### src/rtl/wm_pkg.sv
// Shared types and constants for the washing_machine support blocks.
//   phase_e     : phase index, also the bit position of each phase enable/done
//   state_e     : wash_phase_timer FSM states
//   CLOTH_*     : cloth_type codes
//   TEMP_*      : temp_select codes
//   *_LEN/_UNIT : base phase lengths in timer ticks
//   clamp_len   : limits a raw length to the 2..32 tick range
package wm_pkg;

    typedef enum logic [2:0] {
        FILL  = 3'd0,
        WASH  = 3'd1,
        RINSE = 3'd2,
        SPIN  = 3'd3,
        DRAIN = 3'd4,
        DRY   = 3'd5
    } phase_e;

    typedef enum logic [1:0] {
        IDLE,
        RUN,
        HOLD,
        DONE
    } state_e;

    localparam logic [1:0] CLOTH_COTTON    = 2'b00;
    localparam logic [1:0] CLOTH_SYNTHETIC = 2'b01;
    localparam logic [1:0] CLOTH_DELICATE  = 2'b10;
    localparam logic [1:0] CLOTH_WOOL      = 2'b11;

    localparam logic [1:0] TEMP_COLD = 2'b00;
    localparam logic [1:0] TEMP_HOT  = 2'b11;

    localparam logic [6:0] FILL_LEN       = 7'd4;
    localparam logic [6:0] FILL_HOT_LEN   = 7'd6;
    localparam logic [6:0] RINSE_LEN      = 7'd6;
    localparam logic [6:0] DRAIN_LEN      = 7'd4;
    localparam logic [6:0] WASH_UNIT      = 7'd8;
    localparam logic [6:0] DRY_UNIT       = 7'd4;
    localparam logic [6:0] SPIN_COTTON    = 7'd8;
    localparam logic [6:0] SPIN_SYNTHETIC = 7'd6;
    localparam logic [6:0] SPIN_GENTLE    = 7'd2;

    localparam logic [6:0] MIN_LEN = 7'd2;
    localparam logic [6:0] MAX_LEN = 7'd32;

    function automatic logic [5:0] clamp_len(input logic [6:0] raw);
        if (raw < MIN_LEN)
            return MIN_LEN[5:0];
        else if (raw > MAX_LEN)
            return MAX_LEN[5:0];
        else
            return raw[5:0];
    endfunction

endpackage

### src/rtl/phase_len_lut.sv
// Programme table: phase length in ticks for a given phase and programme.
//   phase          : phase being loaded
//   cloth_type     : 00 cotton, 01 synthetic, 10 delicate, 11 wool
//   cycle_duration : wash-length code
//   temp_select    : 00 cold .. 11 hot
//   len            : phase length in ticks, 2..32
module phase_len_lut
    import wm_pkg::*;
(
    input  phase_e     phase,
    input  logic [1:0] cloth_type,
    input  logic [1:0] cycle_duration,
    input  logic [1:0] temp_select,
    output logic [5:0] len
);

    logic [6:0] raw;
    logic       gentle;

    assign gentle = (cloth_type == CLOTH_DELICATE) || (cloth_type == CLOTH_WOOL);

    always_comb begin
        raw = '0;
        case (phase)
            FILL:  raw = (temp_select == TEMP_HOT) ? FILL_HOT_LEN : FILL_LEN;
            WASH: begin
                raw = WASH_UNIT * (7'(cycle_duration) + 7'd1);
                if (gentle)
                    raw = raw >> 1;
            end
            RINSE: raw = RINSE_LEN;
            SPIN: begin
                case (cloth_type)
                    CLOTH_COTTON:    raw = SPIN_COTTON;
                    CLOTH_SYNTHETIC: raw = SPIN_SYNTHETIC;
                    default:         raw = SPIN_GENTLE;
                endcase
            end
            DRAIN: raw = DRAIN_LEN;
            DRY:   raw = DRY_UNIT * (7'(temp_select) + 7'd1);
            default: raw = '0;
        endcase
        len = clamp_len(raw);
    end

endmodule

### src/rtl/wash_phase_timer.sv
// Phase timer for washing_machine: times each enabled phase from the
// programme table and answers with a one-cycle done pulse.
//   clk, reset_n                  : clock, async active-low reset
//   lock_door                     : door lock request
//   fill_water..dry               : phase enables from the controller
//   pause, resume                 : hold / continue the running phase
//   temp_select, cloth_type,
//   cycle_duration                : programme, latched when a phase loads
//   door_locked                   : lock sensor emulation
//   fill_done..dry_done           : one-cycle done pulses
//   busy, paused                  : RUN or HOLD / HOLD
//   remaining                     : ticks left in the current phase
//   err                           : sticky, more than one enable seen high
module wash_phase_timer
    import wm_pkg::*;
#(
    parameter int unsigned TICK_DIV   = 4,
    parameter int unsigned LOCK_TICKS = 2
) (
    input  logic       clk,
    input  logic       reset_n,
    input  logic       lock_door,
    input  logic       fill_water,
    input  logic       wash,
    input  logic       rinse,
    input  logic       spin,
    input  logic       drain,
    input  logic       dry,
    input  logic       pause,
    input  logic       resume,
    input  logic [1:0] temp_select,
    input  logic [1:0] cloth_type,
    input  logic [1:0] cycle_duration,
    output logic       door_locked,
    output logic       fill_done,
    output logic       wash_done,
    output logic       rinse_done,
    output logic       spin_done,
    output logic       drain_done,
    output logic       dry_done,
    output logic       busy,
    output logic       paused,
    output logic [5:0] remaining,
    output logic       err
);

    localparam int PW = $clog2(TICK_DIV);
    localparam int LW = $clog2(LOCK_TICKS + 2);

    state_e        state;
    phase_e        cur_phase;
    phase_e        load_idx;
    logic [5:0]    phase_en;
    logic [5:0]    done_vec;
    logic [5:0]    lut_len;
    logic [PW-1:0] presc;
    logic          tick;
    logic          any_en;
    logic          multi_en;
    logic [PW-1:0] lock_presc;
    logic [LW-1:0] lock_ticks;

    assign phase_en = {dry, drain, spin, rinse, wash, fill_water};
    assign any_en   = |phase_en;
    assign multi_en = |(phase_en & (phase_en - 6'd1));
    assign tick     = (presc == PW'(TICK_DIV - 1));

    always_comb begin
        load_idx = FILL;
        if      (phase_en[0]) load_idx = FILL;
        else if (phase_en[1]) load_idx = WASH;
        else if (phase_en[2]) load_idx = RINSE;
        else if (phase_en[3]) load_idx = SPIN;
        else if (phase_en[4]) load_idx = DRAIN;
        else if (phase_en[5]) load_idx = DRY;
    end

    phase_len_lut u_lut (
        .phase          (load_idx),
        .cloth_type     (cloth_type),
        .cycle_duration (cycle_duration),
        .temp_select    (temp_select),
        .len            (lut_len)
    );

    always_ff @(posedge clk or negedge reset_n) begin
        if (!reset_n) begin
            state     <= IDLE;
            cur_phase <= FILL;
            presc     <= '0;
            remaining <= '0;
            done_vec  <= '0;
            busy      <= 1'b0;
            paused    <= 1'b0;
            err       <= 1'b0;
        end else begin
            done_vec <= '0;
            if (multi_en) begin
                err       <= 1'b1;
                state     <= IDLE;
                busy      <= 1'b0;
                paused    <= 1'b0;
                presc     <= '0;
                remaining <= '0;
            end else begin
                case (state)
                    IDLE: begin
                        if (any_en) begin
                            state     <= RUN;
                            busy      <= 1'b1;
                            paused    <= 1'b0;
                            cur_phase <= load_idx;
                            remaining <= lut_len;
                            presc     <= '0;
                        end
                    end
                    RUN, HOLD: begin
                        if (!phase_en[cur_phase]) begin
                            state     <= IDLE;
                            busy      <= 1'b0;
                            paused    <= 1'b0;
                            presc     <= '0;
                            remaining <= '0;
                        end else if (state == RUN && pause) begin
                            state  <= HOLD;
                            paused <= 1'b1;
                        end else if (!pause && (state == RUN || resume)) begin
                            // The resume edge itself advances the prescaler, so
                            // a hold stretches the phase by its HOLD cycles only.
                            state  <= RUN;
                            paused <= 1'b0;
                            if (tick) begin
                                presc     <= '0;
                                remaining <= remaining - 6'd1;
                                if (remaining == 6'd1) begin
                                    done_vec[cur_phase] <= 1'b1;
                                    state               <= DONE;
                                    busy                <= 1'b0;
                                end
                            end else begin
                                presc <= presc + 1'b1;
                            end
                        end
                    end
                    DONE: begin
                        if (!phase_en[cur_phase])
                            state <= IDLE;
                    end
                    default: state <= IDLE;
                endcase
            end
        end
    end

    // Door lock: count ticks while requested; the extra cycle after the
    // last tick places the rising edge at LOCK_TICKS*TICK_DIV after sampling.
    always_ff @(posedge clk or negedge reset_n) begin
        if (!reset_n) begin
            lock_presc  <= '0;
            lock_ticks  <= '0;
            door_locked <= 1'b0;
        end else if (!lock_door) begin
            lock_presc  <= '0;
            lock_ticks  <= '0;
            door_locked <= 1'b0;
        end else if (lock_ticks == LW'(LOCK_TICKS)) begin
            door_locked <= 1'b1;
        end else if (lock_presc == PW'(TICK_DIV - 1)) begin
            lock_presc <= '0;
            lock_ticks <= lock_ticks + 1'b1;
        end else begin
            lock_presc <= lock_presc + 1'b1;
        end
    end

    assign fill_done  = done_vec[FILL];
    assign wash_done  = done_vec[WASH];
    assign rinse_done = done_vec[RINSE];
    assign spin_done  = done_vec[SPIN];
    assign drain_done = done_vec[DRAIN];
    assign dry_done   = done_vec[DRY];

endmodule

### config.mk
export PLATFORM = asap7
export DESIGN_NAME = wash_phase_timer
export DESIGN_NICKNAME = d
export VERILOG_FILES = /design/src/rtl/wm_pkg.sv /design/src/rtl/phase_len_lut.sv /design/src/rtl/wash_phase_timer.sv
export SDC_FILE = /design/constraint.sdc
export NUM_CORES = 1
export LEC_CHECK = 0
export ABC_AREA = 0
export BUFFER_PORTS_ARGS = -buffer_cell BUFx4_ASAP7_75t_R
export CORE_ASPECT_RATIO = 1.5
export CORE_MARGIN = 1
export CORE_UTILIZATION = 55
export CORNER = WC
export CTS_CLUSTER_DIAMETER = 10
export DETAILED_ROUTE_END_ITERATION = 10
export PLACE_DENSITY = 0.75
export SYNTH_ARGS = -nofsm -noshare
export SYNTH_HDL_FRONTEND = slang
export SYNTH_SLANG_ARGS = --single-unit
### constraint.sdc
# times in ps, capacitances in fF
create_clock -name clk -period 670 [get_ports clk]
set_clock_uncertainty 5 [all_clocks]
set_input_delay 134 -clock clk [delete_from_list [all_inputs] [get_ports clk]]
set_output_delay 134 -clock clk [all_outputs]
set_load 1 [all_outputs]
# ---- Word-level counts from Yosys, hierarchy flattened
# Index checks and enable logic that the tools add are counted.
dict set report classes {
  add_sub_neg 7
  multipliers 0
  div 0
  order_cmp 4
  eq_ne 26
  shift 0
  n_mux 68
  n_bitwise 2
  reduce_logical 20
}
# cell count
set ops {}
lappend ops {{two-way mux 6 bit} 15}
lappend ops {{two-way mux 2 bit} 21}
lappend ops {{one-hot mux 7 bit (6 select lines)} 1}
lappend ops {{two-way mux 3 bit} 6}
lappend ops {{== test 2 bit, second input constant} 8}
lappend ops {{two-way mux 1 bit} 16}
lappend ops {{inequality test 4 bit, second input constant} 4}
lappend ops {{one-hot mux 6 bit (2 select lines)} 1}
lappend ops {{OR reduction 6 bit} 2}
lappend ops {{subtractor 6 x 1 -> 6 bit, second input constant} 2}
lappend ops {{AND reduction 3 bit} 3}
lappend ops {{one-hot mux 4 bit (2 select lines)} 1}
lappend ops {{> comparator 7 x 6 -> 1 bit, second input constant} 1}
lappend ops {{less-than comparator 7 x 2 -> 1 bit, second input constant} 1}
lappend ops {{two-way mux 7 bit} 1}
lappend ops {{adder 2 x 1 -> 2 bit, second input constant} 3}
lappend ops {{adder 2 x 1 -> 3 bit, second input constant} 2}
lappend ops {{AND 6 bit} 1}
lappend ops {{== test 3 x 2 -> 1 bit, second input constant} 2}
lappend ops {{== test 3 bit, second input constant} 2}
lappend ops {{== test 6 x 1 -> 1 bit, second input constant} 1}
lappend ops {{inequality test 3 bit, second input constant} 2}
lappend ops {{one-hot mux 2 bit (3 select lines)} 1}
lappend ops {{AND reduction 6 bit} 1}
lappend ops {{22 further kinds} 29}
dict set report totals {
  reg_bits 27
  latch_bits 0
  ram_bits 0
  romBits 0
  input_bits 17
  output_inout_bits 16
  elab_cells 138
  n_memories 0
}

# ---- Longest topological paths before layout
# Gate-level depths: netlist (run 1).
dict set report depth {
  ltp_word 14
  mapped_depth 10
  depth_no_buf 7
}

# ---- By module
# Synthesis (run 1) repeated with hierarchy kept, for this count alone.
dict set report hier_totals {
  cells_unflattened 221
  area_unflattened_um2 28.256
}
# mod n_inst cells_each area_each_um2 seq_area_each_um2
set by_module_without_submodules {}
lappend by_module_without_submodules {wash_phase_timer 1 190 25.325 10.235}
lappend by_module_without_submodules {phase_len_lut 1 31 2.931 0.000}

# ---- Least setup slack after synthesis (run 1)
# Ideal clock, no wire load.
dict set report synth_timing {
  path_kind {input-to-reg}
  startpoint {input port fill_water}
  endpoint {register done_vec[0]}
  setup_time_ps 35.5
  t_arrival_ps 470.0
  required_time_ps 629.5
  setup_slack_ps 159.5
  cell_stages 9
  path_buffers 2
  path_cell_list {BUFx6f > AND2x4 > AOI21x1 > OR3x2 > NAND2x2 > AND3x1 > BUFx6f > AND4x2 > AND3x2}
}
dict set report synth_between {
  elab_chain_len 5
  elab_cells_between_ends 8
  cone_classes {1 x add/sub; 5 x mux; 1 x bitwise; 1 x reduce/logical}
}
# item line_no
set synth_lines {}
lappend synth_lines {{start: declaration} wash_phase_timer.sv:23} ;# input logic fill_water,
lappend synth_lines {{branches (longest 4 deep; another with subtractor 6 x 1 -> 6 bit)} -}
lappend synth_lines {{two-way mux 6 bit (*)} wash_phase_timer.sv:98} ;# if (multi_en) begin
lappend synth_lines {{end signal: assignment} wash_phase_timer.sv:92} ;# done_vec <= '0;
lappend synth_lines {{end signal: assignment} wash_phase_timer.sv:97} ;# done_vec <= '0;
lappend synth_lines {{end signal: indexed assignment} wash_phase_timer.sv:136} ;# done_vec[cur_phase] <= 1'b1;
lappend synth_lines {{end: declaration} wash_phase_timer.sv:54} ;# logic [5:0] done_vec;
# Every way passes the cells marked *. The select of a mux whose other input is x is not followed.
# A chain may end at the register's enable or synchronous reset.

# ---- Final worst setup path (run 1)
dict set report layout_timing {
  startpoint {register cur_phase[0]}
  endpoint {register done_vec[1]}
}
dict set report layout_between {
  elab_chain_len 11
  elab_cells_between_ends 14
  cone_classes {2 x order compare; 11 x mux; 1 x reduce/logical}
}
# item line_no
set layout_lines {}
lappend layout_lines {{start: declaration} wash_phase_timer.sv:51} ;# phase_e cur_phase;
lappend layout_lines {{start signal: assignment} wash_phase_timer.sv:112} ;# cur_phase <= load_idx;
lappend layout_lines {{less-than comparator 3 x 4 -> 1 bit (not written as such) / greater-or-equal comparator 3 x 1 -> 1 bit (equally long branches)} wash_phase_timer.sv:136}
lappend layout_lines {{logical AND 1 bit (not written as such)} wash_phase_timer.sv:136}
lappend layout_lines {{two-way mux 1 bit (not written as such)} wash_phase_timer.sv:136}
lappend layout_lines {{demux 1 bit (select 3 bit)} wash_phase_timer.sv:136}
lappend layout_lines {{two-way mux 6 bit} wash_phase_timer.sv:135} ;# if (remaining == 6'd1) begin
lappend layout_lines {{two-way mux 6 bit} wash_phase_timer.sv:132} ;# if (tick) begin
lappend layout_lines {{two-way mux 6 bit} wash_phase_timer.sv:127} ;# end else if (!pause && (state == RUN || resume)) begin
lappend layout_lines {{two-way mux 6 bit} wash_phase_timer.sv:124} ;# end else if (state == RUN && pause) begin
lappend layout_lines {{two-way mux 6 bit (*)} wash_phase_timer.sv:118} ;# if (!phase_en[cur_phase]) begin
lappend layout_lines {{two-way mux 6 bit (*)} wash_phase_timer.sv:106} ;# case (state)
lappend layout_lines {{two-way mux 6 bit (*)} wash_phase_timer.sv:98}
# Every way passes the cells marked *; elsewhere a longest branch is shown, timed or not. The select of a mux whose other input is x is not followed.

==> run metrics, run 1 <==
status=finished clean; Bufs on Longest Clock Path=2; Die W=7.86 um; top cell types by occurrence after synthesis=INVx1, DFFASRHQNx1, AO21x1, AND3x1; Yosys cell types=36; n_diodes=0; total die area=~85 um2; cell count after synthesis=218; Max-Cap Viols=0; largest area contributor in the netlist=DFFASRHQNx1; P_leak=379 nW; critical path arrival=592 ps; min Tclk post-route=542 ps; vias=2,061; Final setup viols=0; number of global-route vias before repair=1,926; Slew Limit Fails=0; slew at the pin with the worst max-slew slack=131 ps; power density over the cells=between 2000 and 2500 nW/um2; ranking of synthesized cells by area=DFFASRHQNx1, AO21x1, INVx1; root buffer cell=BUFx2; CTS tree=built; Routed Antenna Nets=0; Final #Nets=around 280; synthesized flop and latch total=27; Residual DRC=0; cell mode on critical path=AND4x2; share of layout cells above drive strength 1=33.1%; total track usage=between 7 and 8%; PortBufs=32; I/O pin count=33; top_reg_cell synth=DFFASRHQNx1; required time of the critical path=720 ps; Worst Setup Path Type=flop to flop; Max IR drop VDD=0.00143 V; hold buffers post-CTS=0; HP Class=input port to asynchronous set/reset pin; GR Overflow Total=0; Routed Wire Length=499 um; DRT Pass-1 Iters=2; GPL Wtd Cong=0.539; synth warn=1; slowest cell on the critical path=DFFASRHQNx1; unrepaired setup endpoints after global routing=no; HPWL after DPL=416 um; async set or reset register ratio after synthesis=100%; Avg Vias per Cell=6.25; Critical Path Max Stage Delay=133 ps; area share of the leading cell type in the synthesized netlist=36.1%; largest net degree at the start of global routing=28; Slew headroom=59.1%; CP Cell Sequence=INVx1 -> OR4x1 -> AND4x2 -> NAND2x2 -> AND3x1 -> AND4x2 -> AND3x2; row count=32; worst skew pair latency=76 ps; first-pass GRT wire length=841 um; CTS Sinks=27; First DRT Iteration DRCs=78; CP startpoint kind=flop; post-CTS setup buffer count=0; hold slack=53.7 ps; chip height=10.8 um; Setup crit start=cur_phase[0]$_DFFE_PN0P_; Avg Cell Area, Syn=0.130 um2; Starting Density=a little under three fifths; top-count cell post-synth=INVx1; part of the cycle the worst path needs=80.9%; Fmax=1840 MHz; Reg2Reg Launch Point=cur_phase[0]$_DFFE_PN0P_; H-tree Lvls=1; crit end category=flop; clk slew on worst S/H paths=67 ps; synthesized area=28.4 um2; Seq/Total Area, Yosys=36.1%; wire per inst=1.51 um; CTS Buf Count=3; P&R area growth vs syn=17.8%; Fin. Hold Viols=0; Core Area=50.4 um2; setup TNS=0 ps; crit-path max FO=9; CTS resizes=0
## final cells by class
cell class	count	area [um2]
fillers	300	17.0
multi-input cells	140	15.0
flip-flops and latches	27	10.2
repair buffers	32	3.27
well taps	64	1.87
inverters	36	1.57
tie cells	27	1.18
clock buffers	4	0.292
## report_power, final
group          switching [mW]  total, mW  internal, mW
sequential            0.00300     0.0291        0.0261
combinational          0.0142     0.0264        0.0119
clock                  0.0103     0.0150       0.00475
## placed cells by master, fill, tap and decap left out, types with 2 or more instances in the layout
| cell | instances |
|---|---|
| AO21x1 | 19 |
| OA21x2 | 6 |
| BUFx2 | 4 |
| NOR2x1 | 8 |
| AND5x1 | 3 |
| AND4x2 | 4 |
| OR4x1 | 5 |
| OAI21x1 | 5 |
| TIEHIx1 | 27 |
| AND3x1 | 14 |
| NAND2x1 | 6 |
| BUFx4 | 32 |
| XOR2x2 | 4 |
| OR2x2 | 3 |
| AO21x2 | 2 |
| AOI21x1 | 10 |
| AND2x2 | 10 |
| AO221x1 | 2 |
| INVx1 | 36 |
| DFFASRHQNx1 | 27 |
| OR4x2 | 2 |
| AO211x2 | 2 |
| AND3x2 | 6 |
| OR3x1 | 5 |
| XNOR2x2 | 4 |
| OA211x2 | 3 |
| AO32x1 | 9 |
## worst max-delay path: cells and delay by family, from the launching register on
family,cells,cell delay (ps)
simple gates,6,336
buf+inv,1,47
flops,1,133
## final timing paths
kind | to | cells after the start | slack (ps)
max reg2reg | done_vec[1]$_DFF_PN0_ | 7 | 128
min in group clk | busy$_DFFE_PN0P_ | 1 | 75
min reg2reg | busy$_DFFE_PN0P_ | 1 | 75
max in group asynchronous | cur_phase[0]$_DFFE_PN0P_ | 1 | 566
max | done_vec[1]$_DFF_PN0_ | 7 | 128
min | err$_DFFE_PN0P_ | 1 | 54
## kinds of logic (layout without fill, tap and decap cells)
group	after synthesis	after routing	share of synthesized area (%)
simple gates	70	70	23.6
compound gates	61	61	24.4
fa+ha+maj	1	1	0.462
xor+xnor	8	8	4.52
buf+inv	50	72	10.8
other cells	1	27	0.154
flops	27	27	36.1
## metal layers
layer | track usage (%) | share of wire [%] | vias up | wire length, um
M6 | 0 | 0 | 0 | 0
M4 | 2.02 | 6.4 | 19 | 32
M2 | 15.4 | 34 | 1133 | 172
M5 | 2.55 | 3.8 | 0 | 19
M1 | - | - | 823 | -
M7 | 0 | 0 | - | 0
M3 | 17.2 | 55 | 86 | 274
## flip-flops by register name, indices dropped and copies added, names as in the netlist
signal / cells
lock_presc: 2
cur_phase: 3
presc: 2
state: 2
err: 1
busy: 1
paused: 1
remaining: 6
door_locked: 1
done_vec: 6
lock_ticks: 2
## per-stage QoR
step	total power, mW	std cells	instance area (um2)	worst slack (ps)	util [%]
after floorplan	0.0514	244	29.5	160	-
after global placement	0.0561	326	33.1	87.4	65.8
after detailed placement	0.0562	326	33.1	80.4	65.8
after CTS	0.0707	330	33.4	131	66.3
after global routing	0.0733	330	33.4	110	66.3
final	0.0706	330	33.4	128	66.3
No activity file was read; power rests on OpenSTA's default activity.
==> run 2, diff against run 1 <==
--- a/config.mk
+++ b/config.mk
@@ -9,11 +9,11 @@
 export BUFFER_PORTS_ARGS = -buffer_cell BUFx4_ASAP7_75t_R
 export CORE_ASPECT_RATIO = 1.5
 export CORE_MARGIN = 1
-export CORE_UTILIZATION = 55
+export CORE_UTILIZATION = 52
 export CORNER = WC
 export CTS_CLUSTER_DIAMETER = 10
 export DETAILED_ROUTE_END_ITERATION = 10
-export PLACE_DENSITY = 0.75
+export PLACE_DENSITY = 0.74
 export SYNTH_ARGS = -nofsm -noshare
 export SYNTH_HDL_FRONTEND = slang
 export SYNTH_SLANG_ARGS = --single-unit
==> constraint.sdc (replaced) <==
# times in ps, capacitances in fF
create_clock -name clk -period 445 [get_ports clk]
set_clock_uncertainty 5 [all_clocks]
set_input_delay 89 -clock clk [delete_from_list [all_inputs] [get_ports clk]]
set_output_delay 89 -clock clk [all_outputs]
set_load 1 [all_outputs]
==> run metrics, run 2 (synthesis gave the netlist of run 1 again) <==
Fin. Hold Viols=0 (unchanged); GR Overflow Total=0 (unchanged); GPL Wtd Cong=0.540 (+0.24%); power density over the cells=3360 nW/um2 (+59%); First DRT Iteration DRCs=53 (-32%); Core Area=53.4 um2 (+6.0%); min Tclk post-route=475 ps (-67.3 ps); top flop regs=done_vec (6), remaining (6), cur_phase (3); P&R area growth vs syn=31.7%; Final setup viols=17 (+17); Avg Vias per Cell=5.87 (-6.1%); I/O pin count=33 (unchanged); Max IR drop VDD=0.00101 V (-29%); CTS tree=built; Final #Nets=324 (+14%); commonest non-fill, non-tap cell in the layout=INVx1; number of global-route vias before repair=2,152 (+12%); setup TNS=-193 ps (-193 ps); most frequent cells in the layout=INVx1, BUFx4, BUFx2; hold buffers post-CTS=0 (unchanged); Residual DRC=0 (unchanged); crit end category=flop; wire per inst=1.46 um (-3.5%); crit-path max FO=6 (-3); pre-CTS WS=-26.1 ps (-106 ps); root buffer cell=BUFx2; CTS Sinks=27 (unchanged); M3 wire length=317 um (+16%); failing checks=setup timing; Routed Antenna Nets=0 (unchanged); HPWL after DPL=460 um (+10%); Routed Wire Length=543 um (+8.8%); DR WL M4=37 um (+16%); dpl cells=365 (+12%); Highest Signal Layer=M5; Slew Limit Fails=0 (unchanged); total die area=88.7 um2 (+4.5%); CP startpoint kind=flop; share of layout cells above drive strength 1=43.1% (+10 points); CP Cell Sequence=INVx2 -> OR4x1 -> AND4x2 -> BUFx6f -> AO211x2 -> AND2x4 -> AND3x1 -> AO21x1; unrepaired setup endpoints after global routing=yes; part of the cycle the worst path needs=107% (+26 points); required time of the critical path=492 ps (-227 ps); PortBufs=32 (unchanged); row count=33 (+3.1%); Slew headroom=67.6% (+8.4 points); n_diodes=0 (unchanged); worst skew pair latency=76 ps (about the same); Starting Density=53.1% (-3.2 points); Post-Layout Cell Count=372 (+13%); P_leak=467 nW (+23%); total track usage=7.83% (+0.16 points); Reg2Reg Setup Slack=-30 ps (-158 ps); slowest cell on the critical path=DFFASRHQNx1; Fmax=2110 MHz (+14%); H-tree Lvls=1 (unchanged); Worst Setup Path Type=flop to flop; first-pass GRT wire length=914 um (+8.7%); Max-Cap Viols=0 (unchanged); Die W=8.03 um (+2.1%); M2 WL=169 um (-1.7%); critical path arrival=522 ps (-69 ps); CTS Buf Count=3 (unchanged); Bufs on Longest Clock Path=2 (unchanged); Critical Path Max Stage Delay=137 ps (+4 ps); slew at the pin with the worst max-slew slack=104 ps (-27.0 ps); largest net degree at the start of global routing=28 (unchanged); Core Util, Final=70.0% (+3.6 points); fin worst setup slack=-29.8 ps (-158 ps); status=complete, but fails checks; chip height=11.0 um (+2.3%); vias=2,182 (+5.9%); DRT Pass-1 Iters=4 (+2); HP Class=input port to asynchronous set/reset pin; total power draw=0.125 mW (+78%); clk slew on worst S/H paths=66 ps (about the same)
-- run 2: cell types whose count changed in the layout (fill, tap and decap cells not counted) --
cell / change
AND2x2: -1
AND2x4: +1
BUFx6f: +7
AND3x1: -1
BUFx2: +25
INVx1: -3
BUFx10: +1
BUFx3: +7
AND3x4: +1
INVx2: +3
-- run 2: metal layers --
metal | up-vias | GRT usage (%)
M6 | 0 | 0
M5 | 0 | 2.69
M2 | 1172 | 13.9
M1 | 903 | -
M7 | - | 0
M4 | 18 | 1.79
M3 | 89 | 19.3
-- run 2: worst paths after layout --
path                                          start                         to  depth (start not counted)
hold reg to reg                     err$_DFFE_PN0P_            err$_DFFE_PN0P_                          1
min in group clk                          lock_door  lock_ticks[0]$_DFFE_PN0P_                          2
hold / removal                              reset_n   cur_phase[0]$_DFFE_PN0P_                          1
max in group asynchronous                   reset_n       state[1]$_DFFE_PN0P_                          1
setup / recovery           cur_phase[0]$_DFFE_PN0P_   remaining[4]$_DFFE_PN0P_                          8
setup reg to reg           cur_phase[0]$_DFFE_PN0P_   remaining[4]$_DFFE_PN0P_                          8
-- run 2: timing repair --
action	4_1_cts	5_1_grt
gates resized for setup	4	8
pin swaps	5	12
setup buffers	1	2
setup endpoints to repair	16	18
-- run 2: cell type report --
cell class	instances	area, um2
inverters	36	1.62
well taps	66	1.92
tie cells	27	1.18
fillers	293	16.0
flip-flops and latches	27	10.2
multi-input cells	140	15.2
repair buffers	72	6.79
clock buffers	4	0.423
-- run 2: critical path, delay by kind of cell, from the launching register on --
kind            cells  cell delay [ps]
buf+inv             2               67
flops               1              137
simple gates        4              171
compound gates      2               69
-- run 2: power breakdown --
| group | leakage (nW) | total, mW | switching [mW] | internal, mW |
|---|---|---|---|---|
| registers | 52.4 | 0.0433 | 0.00404 | 0.0393 |
| clock network | 7.07 | 0.0289 | 0.0160 | 0.0129 |
| logic | 408 | 0.0531 | 0.0253 | 0.0274 |
| total | 467 | 0.125 | 0.0453 | 0.0796 |
-- run 2: metrics by stage --
| step | hold slack, ps | cell area, um2 |
|---|---|---|
| 3_5_place_dp | 76.5 | 36.2 |
| 5_1_grt | 5.14 | 37.4 |
| 2_1_floorplan | 55.8 | 29.7 |
| 3_3_place_gp | 76.6 | 36.2 |
| 6_report | 6.41 | 37.4 |
| 4_1_cts | 7.97 | 36.8 |
==> run 3, diff against run 2 <==
--- a/config.mk
+++ b/config.mk
@@ -13,6 +13,7 @@
 export CORNER = WC
 export CTS_CLUSTER_DIAMETER = 10
 export DETAILED_ROUTE_END_ITERATION = 10
+export GPL_TIMING_DRIVEN = 0
 export PLACE_DENSITY = 0.74
 export SYNTH_ARGS = -nofsm -noshare
 export SYNTH_HDL_FRONTEND = slang
==> constraint.sdc (replaced) <==
# times in ps, capacitances in fF
create_clock -name clk -period 400 [get_ports clk]
set_clock_uncertainty 5 [all_clocks]
set_input_delay 80 -clock clk [delete_from_list [all_inputs] [get_ports clk]]
set_output_delay 80 -clock clk [all_outputs]
set_load 1 [all_outputs]
==> run metrics, run 3 (synthesis gave the netlist of run 1 again) <==
fin worst setup slack=-85.6 ps (-55.9 ps); slowest cell on the critical path=DFFASRHQNx1; GPL Wtd Cong=0.524 (-3.1%); Fmax=2060 MHz (-2.2%); CP Cell Sequence=INVx2 -> OR4x1 -> AND4x2 -> NAND2x2 -> AND3x4 -> BUFx6f -> AND4x2 -> AND3x2; first-pass GRT wire length=908 um (-0.66%); share of layout cells above drive strength 1=40.8% (-2.3 points); GR Util M2=14.5% (+0.66 points); M4 Use GR=1.69% (-0.092 points); top flop regs=done_vec (6), remaining (6), cur_phase (3); Final #Nets=307 (-5.2%); worst skew pair latency=76 ps (about the same); critical path's top delay family=simple AND/OR/NAND/NOR gates; register area=10.2 um2 (unchanged); Final setup viols=18 (+1); HPWL after DPL=425 um (-7.5%); P&R area growth vs syn=28.1%; Post-Layout Cell Count=355 (-4.6%); Bufs on Longest Clock Path=2 (unchanged); Worst Setup Path Type=flop to flop; root buffer cell=BUFx2; Crit path depth=8 (unchanged); Max IR drop VDD=0.00164 V (+63%); slew at the pin with the worst max-slew slack=101 ps (-2.43 ps); Fin. Hold Viols=0 (unchanged); Routed Wire Length=524 um (-3.5%); CTS tree=built; min Tclk post-route=486 ps (+10.9 ps); crit end category=flop; unrepaired setup endpoints after global routing=yes; number of global-route vias before repair=2,102 (-2.3%); total track usage=7.67% (-0.16 points); Slew Limit Fails=0 (unchanged); Residual DRC=0 (unchanged); Avg Vias per Cell=6.03 (+2.9%); total die area=88.7 um2 (unchanged); Starting Density=53.1% (unchanged); clk slew on worst S/H paths=72 ps (+6 ps); cell mode on critical path=AND4x2; critical path arrival=537 ps (+15 ps); HP Class=input port to asynchronous set/reset pin; Multi-input gate area=15.4 um2 (+1.5%); GR Util M3=18.5% (-0.78 points); required time of the critical path=452 ps (-41 ps); Core Area=53.4 um2 (unchanged); crit-path max FO=6 (unchanged); Reg2Reg Depth=8 (unchanged); wire per inst=1.48 um (+1.1%); Critical Path Max Stage Delay=131 ps (-6 ps); largest net degree at the start of global routing=28 (unchanged); setup TNS=-1169 ps (-976 ps); CTS Sinks=27 (unchanged); DRT Pass-1 Iters=4 (unchanged); GR Overflow Total=0 (unchanged); CP startpoint kind=flop; Reg2Reg Launch Point=cur_phase[0]$_DFFE_PN0P_; Routed Antenna Nets=0 (unchanged); failing checks=setup timing; Setup crit start=cur_phase[0]$_DFFE_PN0P_; part of the cycle the worst path needs=121% (+15 points); GRT busiest layer=M3; Die W=8.03 um (unchanged); commonest non-fill, non-tap cell in the layout=INVx1; power density over the cells=3800 nW/um2 (+13%); Fill cells=337 (+15%); status=complete, but fails checks; most frequent cells in the layout=INVx1, BUFx4, DFFASRHQNx1, TIEHIx1, AO21x1; chip height=11.0 um (unchanged); P_leak=448 nW (-4.1%); Reg2Reg Setup Slack=-86 ps (-56 ps); H-tree Lvls=1 (unchanged); PortBufs=29 (-9.4%); vias=2,142 (-1.8%); First DRT Iteration DRCs=54 (+1.9%); n_diodes=0 (unchanged); Max-Cap Viols=0 (unchanged); I/O pin count=33 (unchanged); worst path buffer plus inverter count=2 (unchanged); dpl cells=339 (-7.1%); Slew headroom=68.3% (+0.76 points); worst r2r dst=done_vec[4]$_DFF_PN0_; row count=33 (unchanged); CTS Buf Count=3 (unchanged)
run 3: changes by cell type in the layout (fill, tap and decap cells not counted), sizes merged:
cell / delta
BUF: -17
run 3: worst max-delay path by stage:
stage	endpoint	slack, ps
6_report	done_vec[4]$_DFF_PN0_	-86
5_1_grt	done_vec[4]$_DFF_PN0_	-100
4_1_cts	remaining[3]$_DFFE_PN0P_	-85
3_5_place_dp	done_vec[0]$_DFF_PN0_	-109
3_3_place_gp	done_vec[2]$_DFF_PN0_	-107
2_1_floorplan	done_vec[0]$_DFF_PN0_	-78
run 3: worst reg2reg max path, stage delays in order (launching register included):
cell	delay, ps
DFFASRHQNx1	131
INVx2	32
OR4x1	60
AND4x2	38
NAND2x2	30
AND3x4	44
BUFx6f	28
AND4x2	55
AND3x2	44
run 3: layer usage:
layer  up-vias  wire length [um]
M6           0                 0
M7           -                 0
M4          17                35
M1         869                 -
M5           0                14
M2        1182               174
M3          74               300
run 3: area by class of cell:
| cell class | instances | share of cell area, % |
|---|---|---|
| Buffer | 9 | 3.09 |
| Sequential cell | 27 | 28.2 |
| Inverter | 36 | 4.45 |
| Multi-Input combinational cell | 140 | 42.4 |
| Clock buffer | 4 | 1.16 |
| Tie cell | 27 | 3.25 |
| Timing Repair Buffer | 46 | 12.2 |
| Tap cell | 66 | 5.29 |
run 3: where the power goes:
group	total, mW	switching [mW]	internal (mW)	leakage [nW]
Combinational	0.0574	0.0278	0.0292	388
Clock	0.0327	0.0183	0.0144	7.07
Sequential	0.0480	0.00427	0.0437	52.4
Total	0.138	0.0504	0.0872	448
run 3: repair_timing:
item	CTS	global route
gates resized for setup	5	2
hold buffers	1	0
endpoints found under the hold margin	10	0
setup buffers	14	2
pin swaps	20	9
gates cloned	1	0
endpoints found under the setup margin	18	18
run 3: stage by stage:
stage,hold WS (ps),power (mW),area (um2),setup slack [ps],util (%)
final,20.6,0.138,36.3,-85.6,68.1
after global placement,76.8,0.0980,34.8,-107,65.2
after detailed placement,77.6,0.0984,34.8,-109,65.2
after floorplan,46.8,0.0879,30.0,-77.7,-
after global routing,20.7,0.144,36.3,-100,68.1
after CTS,21.0,0.138,36.4,-84.7,68.2
